## config.mk

```make
export PLATFORM = asap7
export DESIGN_NAME = pipe_stage_reg
export DESIGN_NICKNAME = d
export VERILOG_FILES = /design/src/rtl/pipe_stage_reg.sv
export SDC_FILE = /design/constraint.sdc
export NUM_CORES = 1
export LEC_CHECK = 0
export BUFFER_PORTS_ARGS = -buffer_cell BUFx4_ASAP7_75t_R
export CORE_AREA = 1 1 23.7 23.9
export CORNER = TC
export CTS_BUF_LIST = BUFx16f_ASAP7_75t_R
export CTS_CLUSTER_SIZE = 30
export DETAILED_ROUTE_END_ITERATION = 8
export DIE_AREA = 0 0 24.7 24.9
export PLACE_DENSITY = 0.74
export SLEW_MARGIN = 20
export SYNTH_ARGS = -nofsm -noshare
export SYNTH_HDL_FRONTEND = slang
export SYNTH_SLANG_ARGS = --single-unit
export TNS_END_PERCENT = 1
```

## constraint.sdc

```tcl
# times in ps, capacitances in fF
create_clock -name clk -period 550 [get_ports clk]
set_input_delay 0 -clock clk [delete_from_list [all_inputs] [get_ports clk]]
set_output_delay 0 -clock clk [all_outputs]
set_load 0.5 [all_outputs]
```

## src/rtl/pipe_stage_reg.sv

```systemverilog
// Parametrised inter-stage pipeline register: DEPTH slots of {valid, ctrl, data}
// with stall hold, flush bubble insertion and saturating stall/flush counters.
module pipe_stage_reg #(
  parameter int CTRL_W            = 16,
  parameter int DATA_W            = 320,
  parameter int DEPTH             = 1,
  parameter bit CLR_DATA_ON_FLUSH = 1'b0,
  parameter int CNT_W             = 16
) (
  input  logic              clk,
  input  logic              reset,
  input  logic              stall,
  input  logic              flush,
  input  logic              valid_in,
  input  logic [CTRL_W-1:0] ctrl_in,
  input  logic [DATA_W-1:0] data_in,
  output logic              valid_out,
  output logic [CTRL_W-1:0] ctrl_out,
  output logic [DATA_W-1:0] data_out,
  output logic [CNT_W-1:0]  stall_cnt,
  output logic [CNT_W-1:0]  flush_cnt
);

  if (DEPTH < 1 || DEPTH > 4) begin : g_depth_check
    $error("pipe_stage_reg: DEPTH must be in 1..4");
  end

  localparam logic [CNT_W-1:0] CNT_MAX = '1;
  localparam logic [CNT_W-1:0] CNT_ONE = CNT_W'(1);

  logic [DEPTH-1:0]             valid_q;
  logic [DEPTH-1:0][CTRL_W-1:0] ctrl_q;
  logic [DEPTH-1:0][DATA_W-1:0] data_q;

  // Bubbles entering slot 0 carry zero control so a dead entry can never write state downstream.
  always_ff @(posedge clk) begin
    if (reset) begin
      valid_q <= '0;
      ctrl_q  <= '0;
      data_q  <= '0;
    end else if (flush) begin
      valid_q <= '0;
      ctrl_q  <= '0;
      if (CLR_DATA_ON_FLUSH) begin
        data_q <= '0;
      end
    end else if (!stall) begin
      valid_q[0] <= valid_in;
      ctrl_q[0]  <= valid_in ? ctrl_in : '0;
      data_q[0]  <= data_in;
      for (int k = 1; k < DEPTH; k++) begin
        valid_q[k] <= valid_q[k-1];
        ctrl_q[k]  <= ctrl_q[k-1];
        data_q[k]  <= data_q[k-1];
      end
    end
  end

  // A flush only counts when it actually killed something; flush hides a coincident stall.
  always_ff @(posedge clk) begin
    if (reset) begin
      stall_cnt <= '0;
      flush_cnt <= '0;
    end else if (flush) begin
      if ((|valid_q) && (flush_cnt != CNT_MAX)) begin
        flush_cnt <= flush_cnt + CNT_ONE;
      end
    end else if (stall) begin
      if (stall_cnt != CNT_MAX) begin
        stall_cnt <= stall_cnt + CNT_ONE;
      end
    end
  end

  assign valid_out = valid_q[DEPTH-1];
  assign ctrl_out  = ctrl_q[DEPTH-1];
  assign data_out  = data_q[DEPTH-1];

endmodule
```

==> impl_metrics.toml, run 1 <==
[placement]
place_congestion = 0.614
detailed_place_hpwl_mm = 4.77
dp_slack_ps = 240
port_buffers = 709

[run]
drv_cap = 0

[timing]
min_period_over_period = 0.607
relSlewSlack = 0.201
fin_setup_tns_ps = 0
drv_slew = 0
skew_ps = 6.88
period_needed_ps = 334
fmax_mhz = 3000
rsz0062_at_grt = "no"
final-hold-violation-count = 1
worst_slack_ps = 216
holdWs_ps = -0.187
setup_viol = 0
worst_slew_pin_slew_ps = 256

[pwr]
p_comb_frac = 0.230
power.internal_uw = 1460
cellPowerDensity_nw_per_um2 = 5320
p_leak_uw = 0.364
sw_frac_of_total = 0.249
power_uw = 1950
vdd_drop_max_uv = 2450
power_frac_clock = 0.316
p_switching_uw = 487
seq_power_share = 0.454

[synthesis]
synthFlopType = "DFFHQNx1"
synth_cells = 1667
yosys.area.top_type = "DFFHQNx1"
synth_nets = 2008
synth.avg_cell_area_um2 = 0.130
async_reset_ff_frac = 0
syn_area_um2 = 216
yosys-top-cells-area = "DFFHQNx1, OA211x2, NAND2x1, INVx1, BUFx2"
ys_types = 28
synth_most_common_cell = "INVx1"
ys_warn_count = 1
synth.ff_latch_count = 369
ys_seq_area_frac = 0.498
synth_commonest_cells = "INVx1, DFFHQNx1, NAND2x1"
netlist.area_leader.share = 0.498

[run_status]
violations = "hold timing"
status = "finished with violations"

[clocking]
cts-hold-fix-buffers = 498
cts_tree = "done"
cts-root-buf = "BUFx16f"
clk_latency_ps = 78
htree_levels = 1
post_cts.repair.setup_buffers = 0
clk_pin_slew_ps = 18
cts.sinks = 369
cts_resized = 0
cts_buffers = 21
cts_buffer_depth = 3

[floorplan]
dieHeight_um = 24.9
die_w_um = 24.7
ios = 710
core_um2 = 513
start_util = 0.421
rows = 84
dieArea_um2 = 615

[route]
dr.first_iter.drc_count = 500
wl_mm = 8.14
vias = 23000
ant_nets = 0
wire_per_inst_um = 2.35
drc_errors = 0
drtPass1Iterations = 4
vias_per_cell = 6.63

[critical_path]
ff2ff_path_depth = 4
worstPathArrival_ps = 393
reg2reg_to = "flush_cnt[1]$_SDFFE_PP0P_"
rrSetupSlack_ps = 243
cp_slowest_cell = "OR2x2"
end_kind = "flip-flop"
crit_path_start_kind = "input pin"
slowest_delay_ps = 77
cp_num_buf_inv = 4
path_max_fanout = 106
cpLargestDelayFamily = "buffers and inverters"
r2r_start = "flush_cnt[10]$_SDFFE_PP0P_"
crit_required_ps = 609
path_class = "in2reg"
critPathMostFrequentCell = "BUFx2"
path_cells = "BUFx2 > BUFx4 > OR2x2 > BUFx10 > NAND2x1 > OA211x2 > BUFx2"

[final_layout]
area_growth_pct = 70.0
final_layout_size_suffix_gt1_frac = 0.639
nNetsFinal = 3621
n_antenna_cell = 0
fillers = 1824
multiInputGateArea_um2 = 83.4
regArea_um2 = 108

[global_routing]
track_usage = 0.132
grt_overflow = 0
grt_pass1_wl_mm = 10.4
grt_pass1_vias = 18900
grt_max_degree = 123

[worst_hold_path]
worstHoldEndpoint = "data_out[222]$_SDFFE_PP0P_"
min_path_type = "in2reg"
hold_depth = 4
hp-start = "data_in[222]"
[cell type report]
class / count / area share
timing repair buffer: 1708 / 0.398
tap: 168 / 0.0133
multi-input combinational: 807 / 0.227
inverter: 373 / 0.0446
sequential: 369 / 0.293
clock inverter: 12 / 0.00234
clock buffer: 25 / 0.0218
[worst reg2reg max path: cells and delay by family, from the launching register on]
family	cells	stage delay [ps]
DFF	1	65
and+or+nand+nor	4	229
[cells in the final DEF (no fill, tap or decap), types with 14 or more instances in the layout]
cell type	n
BUFx2	985
BUFx4	709
INVx1	373
DFFHQNx1	369
NAND2x1	329
OA211x2	328
BUFx16f	25
AND2x2	20
OR4x1	16
AO22x1	16
AND3x1	14
[kinds of logic (layout without fill, tap and decap cells)]
family                 Yosys count  in the layout  synth area share
flip-flops                     369            369             0.498
AND/OR/NAND/NOR                428            428             0.180
buffers and inverters          491           2118             0.116
AO/OA/AOI/OAI                  379            379             0.207
[how the worst max path moves through the flow]
stage | start | end | cells after the start | slack [ps]
2_1_floorplan | flush_cnt[9]$_SDFFE_PP0P_ | flush_cnt[1]$_SDFFE_PP0P_ | 5 | 275
3_3_place_gp | stall | data_out[173]$_SDFFE_PP0P_ | 4 | 246
3_5_place_dp | flush_cnt[9]$_SDFFE_PP0P_ | flush_cnt[1]$_SDFFE_PP0P_ | 4 | 240
4_1_cts | flush_cnt[10]$_SDFFE_PP0P_ | flush_cnt[1]$_SDFFE_PP0P_ | 4 | 246
5_1_grt | flush_cnt[10]$_SDFFE_PP0P_ | flush_cnt[1]$_SDFFE_PP0P_ | 4 | 237
6_report | stall | data_out[180]$_SDFFE_PP0P_ | 7 | 216
[power groups by stage]
| stage | clock, µW | sequential [µW] | combinational, µW |
|---|---|---|---|
| final | 616 | 886 | 449 |
| after global routing | 637 | 887 | 464 |
| after CTS | 614 | 886 | 370 |
| after detailed placement | 0 | 910 | 305 |
| after global placement | 0 | 910 | 303 |
| after floorplan | 0 | 907 | 146 |
[through the flow]
stage / hold slack, ps / instances / cell area (µm²) / util
2_1_floorplan: 19.4 / 1667 / 216 / -
3_3_place_gp: 36.6 / 2440 / 286 / 0.558
3_5_place_dp: 36.9 / 2440 / 286 / 0.558
4_1_cts: -38.5 / 2975 / 332 / 0.646
5_1_grt: -1.96 / 3462 / 367 / 0.715
6_report: -0.187 / 3462 / 367 / 0.715
[registers in the layout, indices dropped and copies added (netlist names)]
signal,count
stall_cnt,16
flush_cnt,16
ctrl_out,16
data_out,320
valid_out,1
[metal layers]
metal	track usage	vias up	wire, µm
M3	0.261	2123	4040
M6	0	4	4
M4	0.0765	447	1230
M2	0.263	11800	2420
M7	0	-	2
M5	0.0494	4	446
M1	-	8588	-
(Power assumes the default switching activity.)
==> inputs of run 2 (changes only) <==
--- a/config.mk
+++ b/config.mk
@@ -5,6 +5,7 @@
 export SDC_FILE = /design/constraint.sdc
 export NUM_CORES = 1
 export LEC_CHECK = 0
+export ABC_AREA = 1
 export BUFFER_PORTS_ARGS = -buffer_cell BUFx4_ASAP7_75t_R
 export CORE_AREA = 1 1 23.7 23.9
 export CORNER = TC
@@ -12,7 +13,7 @@
 export CTS_CLUSTER_SIZE = 30
 export DETAILED_ROUTE_END_ITERATION = 8
 export DIE_AREA = 0 0 24.7 24.9
-export PLACE_DENSITY = 0.74
+export PLACE_DENSITY = 0.76
 export SLEW_MARGIN = 20
 export SYNTH_ARGS = -nofsm -noshare
 export SYNTH_HDL_FRONTEND = slang
==> constraint.sdc (replaced) <==
# times in ps, capacitances in fF
create_clock -name clk -period 311 [get_ports clk]
set_input_delay 0 -clock clk [delete_from_list [all_inputs] [get_ports clk]]
set_output_delay 0 -clock clk [all_outputs]
set_load 0.5 [all_outputs]
==> run 2 against run 1 <==
Net effect:
- the flow now finishes without violations
- clock skew down 2.1 ps
- largest cell class unchanged
- critical path depth rose by 1
- final area is 3.4% lower
- core utilization down 2.4 points
- first-iteration DRC count rose by 17%
- routed wire length shrank 4.1%
- synthesized area grew 4.2%
- highest routed layer is now M5
- critical endpoint is now flush_cnt[11]$_SDFFE_PP0P_
- clock power grew 75%
==> impl_metrics.toml, run 2 <==
[critical_path]
crit_required_ps = 371
crit_path_start_kind = "flip-flop"
path_max_fanout = 7
worstPathArrival_ps = 320
rrSetupSlack_ps = 51
path_class = "reg2reg"
end_kind = "flip-flop"

[floorplan]
rows = 84
start_util = 0.438
dieHeight_um = 24.9
die_w_um = 24.7
ios = 710
dieArea_um2 = 615
core_um2 = 513

[synthesis]
syn_area_um2 = 225
netlist.area_leader.share = 0.478
synth_commonest_cells = "INVx1, DFFHQNx1, OA211x2, OR3x1, BUFx2"
async_reset_ff_frac = 0
synthAdderAreaFrac = 0
yosys.area.top_type = "DFFHQNx1"
synth_comb_area_leader = "compound AO/OA/AOI/OAI gates"
yosys-top-cells-area = "DFFHQNx1, OA211x2, OR3x1, INVx1, BUFx2"
synth.ff_latch_count = 369
synth_cells = 1771
synth_nets = 2112
synth_most_common_cell = "INVx1"
synth.avg_cell_area_um2 = 0.127
ys_seq_area_frac = 0.478
yosys.area_share.simple = 0.190
ys_types = 27
ys_warn_count = 1
synth_compound_area_frac = 0.206
synth_xor_area_frac = 0
synthFlopType = "DFFHQNx1"

[placement]
dp_slack_ps = 49.2
place_congestion = 0.621
detailed_place_hpwl_mm = 5.02
dp_cells = 2518
port_buffers = 709

[timing]
setup_viol = 0
fin_setup_tns_ps = 0
period_needed_ps = 260
final-hold-violation-count = 0
relSlewSlack = 0.254
worst_slack_ps = 50.6
fmax_mhz = 3840
min_period_over_period = 0.837
skew_ps = 4.82
drv_slew = 0
worst_slew_pin_slew_ps = 239
rsz0062_at_grt = "no"

[worst_hold_path]
min_path_type = "in2reg"

[global_routing]
grt_pass1_vias = 20200
track_usage = 0.140
grt_pass1_wl_mm = 11.1
grt_overflow = 0
grt_max_degree = 115

[pwr]
sw_frac_of_total = 0.242
seq_power_share = 0.458
vdd_drop_max_uv = 5410
power.internal_uw = 2520
p_switching_uw = 806
p_leak_uw = 0.351
power_frac_clock = 0.325
p_comb_frac = 0.217
cellPowerDensity_nw_per_um2 = 9400

[clocking]
cts-root-buf = "BUFx16f"
cts_buffer_depth = 3
cts_tree = "done"
cts.sinks = 369
clk_pin_slew_ps = 19
htree_levels = 1
clk_latency_ps = 75
cts_buffers = 21
post_cts.repair.setup_buffers = 0

[route]
drc_errors = 0
drtPass1Iterations = 4
vias_per_cell = 7.03
wire_per_inst_um = 2.40
wl_mm = 7.80
dr.first_iter.drc_count = 586
vias = 22900
ant_nets = 0

[final_layout]
layout_commonest_cell = "BUFx4"
finalNonFillerCells = 3253
final_layout_size_suffix_gt1_frac = 0.594
n_antenna_cell = 0
area_growth_pct = 57.6
nNetsFinal = 3413
largest_register_ff_count = 320
layout_common_cells = "BUFx4, BUFx2, INVx1, DFFHQNx1"

[run]
drv_cap = 0

[run_status]
status = "complete, no violations"
## run 2: cell count changes after synthesis, moves of 8 or more
cell / previous run / this run
OR3x1: 6 / 320
NAND2x1: 329 / 24
NOR2x1: 12 / 55
BUFx2: 117 / 145
AOI21x1: 3 / 26
OR4x1: 16 / 1
NOR2x2: 0 / 9
OA211x2: 328 / 320
OAI21x1: 8 / 16
## run 2: what timing repair did
item,4_1_cts,5_1_grt
hold buffers,513,185
hold endpoints to repair,355,96
endpoints found under the setup margin,0,0
gates resized for setup,0,0
## run 2: stage by stage
stage | area, µm² | util | power [µW] | hold WS [ps]
after floorplan | 225 | - | 1840 | 20.0
after global placement | 294 | 0.573 | 2120 | 44.5
after detailed placement | 294 | 0.573 | 2130 | 44.7
after CTS | 341 | 0.664 | 3280 | -20.7
after global routing | 355 | 0.691 | 3400 | 0.444
final | 355 | 0.691 | 3330 | 2.69
## run 2: cell families (layout without fill, tap and decap cells)
| kind of cell | Yosys count | after routing |
|---|---|---|
| buffers and inverters | 536 | 1850 |
| AOI/OAI and AO/OA | 400 | 400 |
| and+or+nand+nor | 466 | 466 |
| DFF | 369 | 369 |
## run 2: power groups by stage
stage,Sequential (µW),Clock (µW),Combinational [µW]
final,1530,1080,721
after global routing,1530,1120,747
after CTS,1530,1090,665
after global placement,1570,0,552
after detailed placement,1570,0,556
after floorplan,1570,0,272
## run 2: area by class of cell
| type | count | area (µm²) |
|---|---|---|
| Tap cell | 168 | 4.90 |
| Clock buffer | 25 | 8.02 |
| Timing Repair Buffer | 1430 | 127 |
| Sequential cell | 369 | 108 |
| Inverter | 384 | 17.0 |
| Fill cell | 2001 | 159 |
| Multi-Input combinational cell | 866 | 89.2 |
| Clock inverter | 11 | 1.01 |
## run 2: routing by layer
layer | vias to the layer above | wire length, µm | track usage
M1 | 8484 | - | -
M2 | 11700 | 2360 | 0.283
M3 | 2108 | 3790 | 0.282
M4 | 523 | 1150 | 0.0700
M5 | 0 | 511 | 0.0540
M6 | 0 | 0 | 0
M7 | - | 0 | 0
## run 2: path summary, 6_finish.rpt
check                               end                       start  depth (start not counted)
max          flush_cnt[11]$_SDFFE_PP0P_   flush_cnt[6]$_SDFFE_PP0P_                          8
min           data_out[10]$_SDFFE_PP0P_                 data_in[10]                          4
max reg2reg  flush_cnt[11]$_SDFFE_PP0P_   flush_cnt[6]$_SDFFE_PP0P_                          8
min reg2reg  stall_cnt[15]$_SDFFE_PP0P_  stall_cnt[15]$_SDFFE_PP0P_                          1
## run 2: critical path, stage by stage, from the launching register on
cell	delay [ps]
DFFHQNx1	67
NOR2x1	27
NAND2x1	25
NOR2x2	25
NAND2x2	32
INVx3	22
NOR2x1	19
NAND2x1	12
AOI21x1	12
==> inputs of run 3 (changes only) <==
--- a/config.mk
+++ b/config.mk
@@ -7,13 +7,13 @@
 export LEC_CHECK = 0
 export ABC_AREA = 1
 export BUFFER_PORTS_ARGS = -buffer_cell BUFx4_ASAP7_75t_R
-export CORE_AREA = 1 1 23.7 23.9
+export CORE_MARGIN = 1
+export CORE_UTILIZATION = 45
 export CORNER = TC
 export CTS_BUF_LIST = BUFx16f_ASAP7_75t_R
 export CTS_CLUSTER_SIZE = 30
 export DETAILED_ROUTE_END_ITERATION = 8
-export DIE_AREA = 0 0 24.7 24.9
-export PLACE_DENSITY = 0.76
+export PLACE_DENSITY = 0.8
 export SLEW_MARGIN = 20
 export SYNTH_ARGS = -nofsm -noshare
 export SYNTH_HDL_FRONTEND = slang
==> constraint.sdc (replaced) <==
# times in ps, capacitances in fF
create_clock -name clk -period 209 [get_ports clk]
set_input_delay 0 -clock clk [delete_from_list [all_inputs] [get_ports clk]]
set_output_delay 0 -clock clk [all_outputs]
set_load 0.5 [all_outputs]
==> run 3 against run 2 <==
Net effect:
- the flow now finishes with violations (setup timing)
- flip-flop and latch count stayed put
- fmax grew 12%
- sequential share of layout area shrank 0.83 points
- core utilization increased by 4.7 points
- final cell count increased by 3.2%
- non-clock buffer count grew 106
- clock power up 51%
- register-to-register slack lost 73 ps
- largest power group unchanged
- routed wire length up 14%
==> impl_metrics.toml, run 3 (synthesized netlist as in run 2, its figures left out) <==
[run_status]
status = "finished with violations"
violations = "setup timing"

[final_layout]
finalNonFillerCells = 3356
nNetsFinal = 3519
final_layout_size_suffix_gt1_frac = 0.611
n_antenna_cell = 0
area_growth_pct = 62.0
layout_commonest_cell = "BUFx2"
layout_common_cells = "BUFx2, BUFx4, INVx1, DFFHQNx1"
fillers = 1644
layout.cell_area.non_filler_um2 = 365
largest_register_ff_count = 320

[clocking]
clk_pin_slew_ps = 18
cts-root-buf = "BUFx16f"
htree_levels = 1
cts_buffers = 21
clk_latency_ps = 75
cts.sinks = 369
cts_buffer_depth = 3
cts_tree = "done"

[critical_path]
path_class = "reg2reg"
path_max_fanout = 5
end_kind = "flip-flop"
crit_path_start_kind = "flip-flop"
crit_required_ps = 274
worstPathArrival_ps = 297

[route]
wl_m2_mm = 2.41
drc_errors = 0
wl_mm = 8.88
vias_per_cell = 7.21
wl_m4_mm = 1.42
ant_nets = 0
vias = 24200
routed-wl-m3_mm = 4.44
drtPass1Iterations = 4
wire_per_inst_um = 2.65
dr.first_iter.drc_count = 561

[timing]
rsz0062_at_grt = "yes"
drv_slew = 0
skew_ps = 6.69
worst_slew_pin_slew_ps = 197
period_needed_ps = 232
worst_slack_ps = -22.6
setup_viol = 29
relSlewSlack = 0.384
min_period_over_period = 1.11
final-hold-violation-count = 0
fmax_mhz = 4320

[placement]
dpl_cell_area_um2 = 303
detailed_place_hpwl_mm = 5.16
dp_cells = 2606
port_buffers = 709
place_congestion = 0.602

[floorplan]
ios = 710
die_w_um = 24.4
rows = 82
dieArea_um2 = 593
start_util = 0.456
dieHeight_um = 24.4
core_um2 = 494

[global_routing]
grt_max_degree = 93
track_usage = 0.155
grt_pass1_vias = 21300
grt_overflow = 0
grt_pass1_wl_mm = 11.8

[worst_hold_path]
min_path_type = "in2reg"

[pwr]
vdd_drop_max_uv = 9470
power_uw = 5020
p_leak_uw = 0.371
cellPowerDensity_nw_per_um2 = 13800

[run]
drv_cap = 0
run 3: cell type report:
type / instances / area [µm²] / share of cell area
Clock buffer: 25 / 8.02 / 0.0220
Tap cell: 164 / 4.78 / 0.0131
Multi-Input combinational cell: 866 / 89.6 / 0.246
Sequential cell: 369 / 108 / 0.295
Clock inverter: 12 / 1.08 / 0.00296
Timing Repair Buffer: 1536 / 136 / 0.374
Inverter: 384 / 17.1 / 0.0469
run 3: what timing repair did:
| action | in CTS | in global routing |
|---|---|---|
| setup buffers | 1 | 1 |
| pin swaps | 13 | 15 |
| gates resized for setup | 8 | 6 |
| setup endpoints to repair | 36 | 37 |
| hold buffers | 530 | 181 |
| hold endpoints to repair | 355 | 103 |
| cloned | 0 | 0 |
run 3: critical path, stage by stage (launching register included):
cell and delay [ps]:
DFFHQNx1 63, NOR2x2 21, NAND2x2 25, NOR2x2 22, NAND2x2 27, AND2x2 30
BUFx3 19, NOR3x1 13
run 3: final timing paths:
kind                              start                    endpoint  slack, ps  cells past startpoint
max           stall_cnt[0]$_SDFFE_PP0P_   stall_cnt[2]$_SDFFE_PP0P_        -23                      7
min reg2reg  flush_cnt[15]$_SDFFE_PP0P_  flush_cnt[15]$_SDFFE_PP0P_         71                      2
min                          data_in[3]    data_out[3]$_SDFFE_PP0P_          2                      4
max reg2reg   stall_cnt[0]$_SDFFE_PP0P_   stall_cnt[2]$_SDFFE_PP0P_        -23                      7
run 3: through the flow:
step           setup WS [ps]  TNS [ps]   util  hold slack [ps]
6_report               -22.6      -327  0.738             2.19
5_1_grt                -26.6      -542  0.738           -0.399
2_1_floorplan          -30.3      -614      -             20.0
3_3_place_gp           -16.5      -231  0.613             44.3
3_5_place_dp           -17.6      -300  0.613             44.9
4_1_cts                -15.9      -273  0.711            -20.5
run 3: where the power goes:
part / internal [µW] / switching, µW / leakage, µW
clock network: 844 / 785 / 0.0136
logic: 690 / 424 / 0.275
registers: 2230 / 40.5 / 0.0829
total: 3770 / 1250 / 0.371
run 3: layer usage:
metal | share of wire | up-vias | global-route usage
M4 | 0.16 | 542 | 0.0696
M6 | 0.00056 | 2 | 0
M2 | 0.27 | 12300 | 0.309
M1 | - | 8697 | -
M7 | 0 | - | 0
M5 | 0.068 | 6 | 0.0595
M3 | 0.50 | 2591 | 0.322
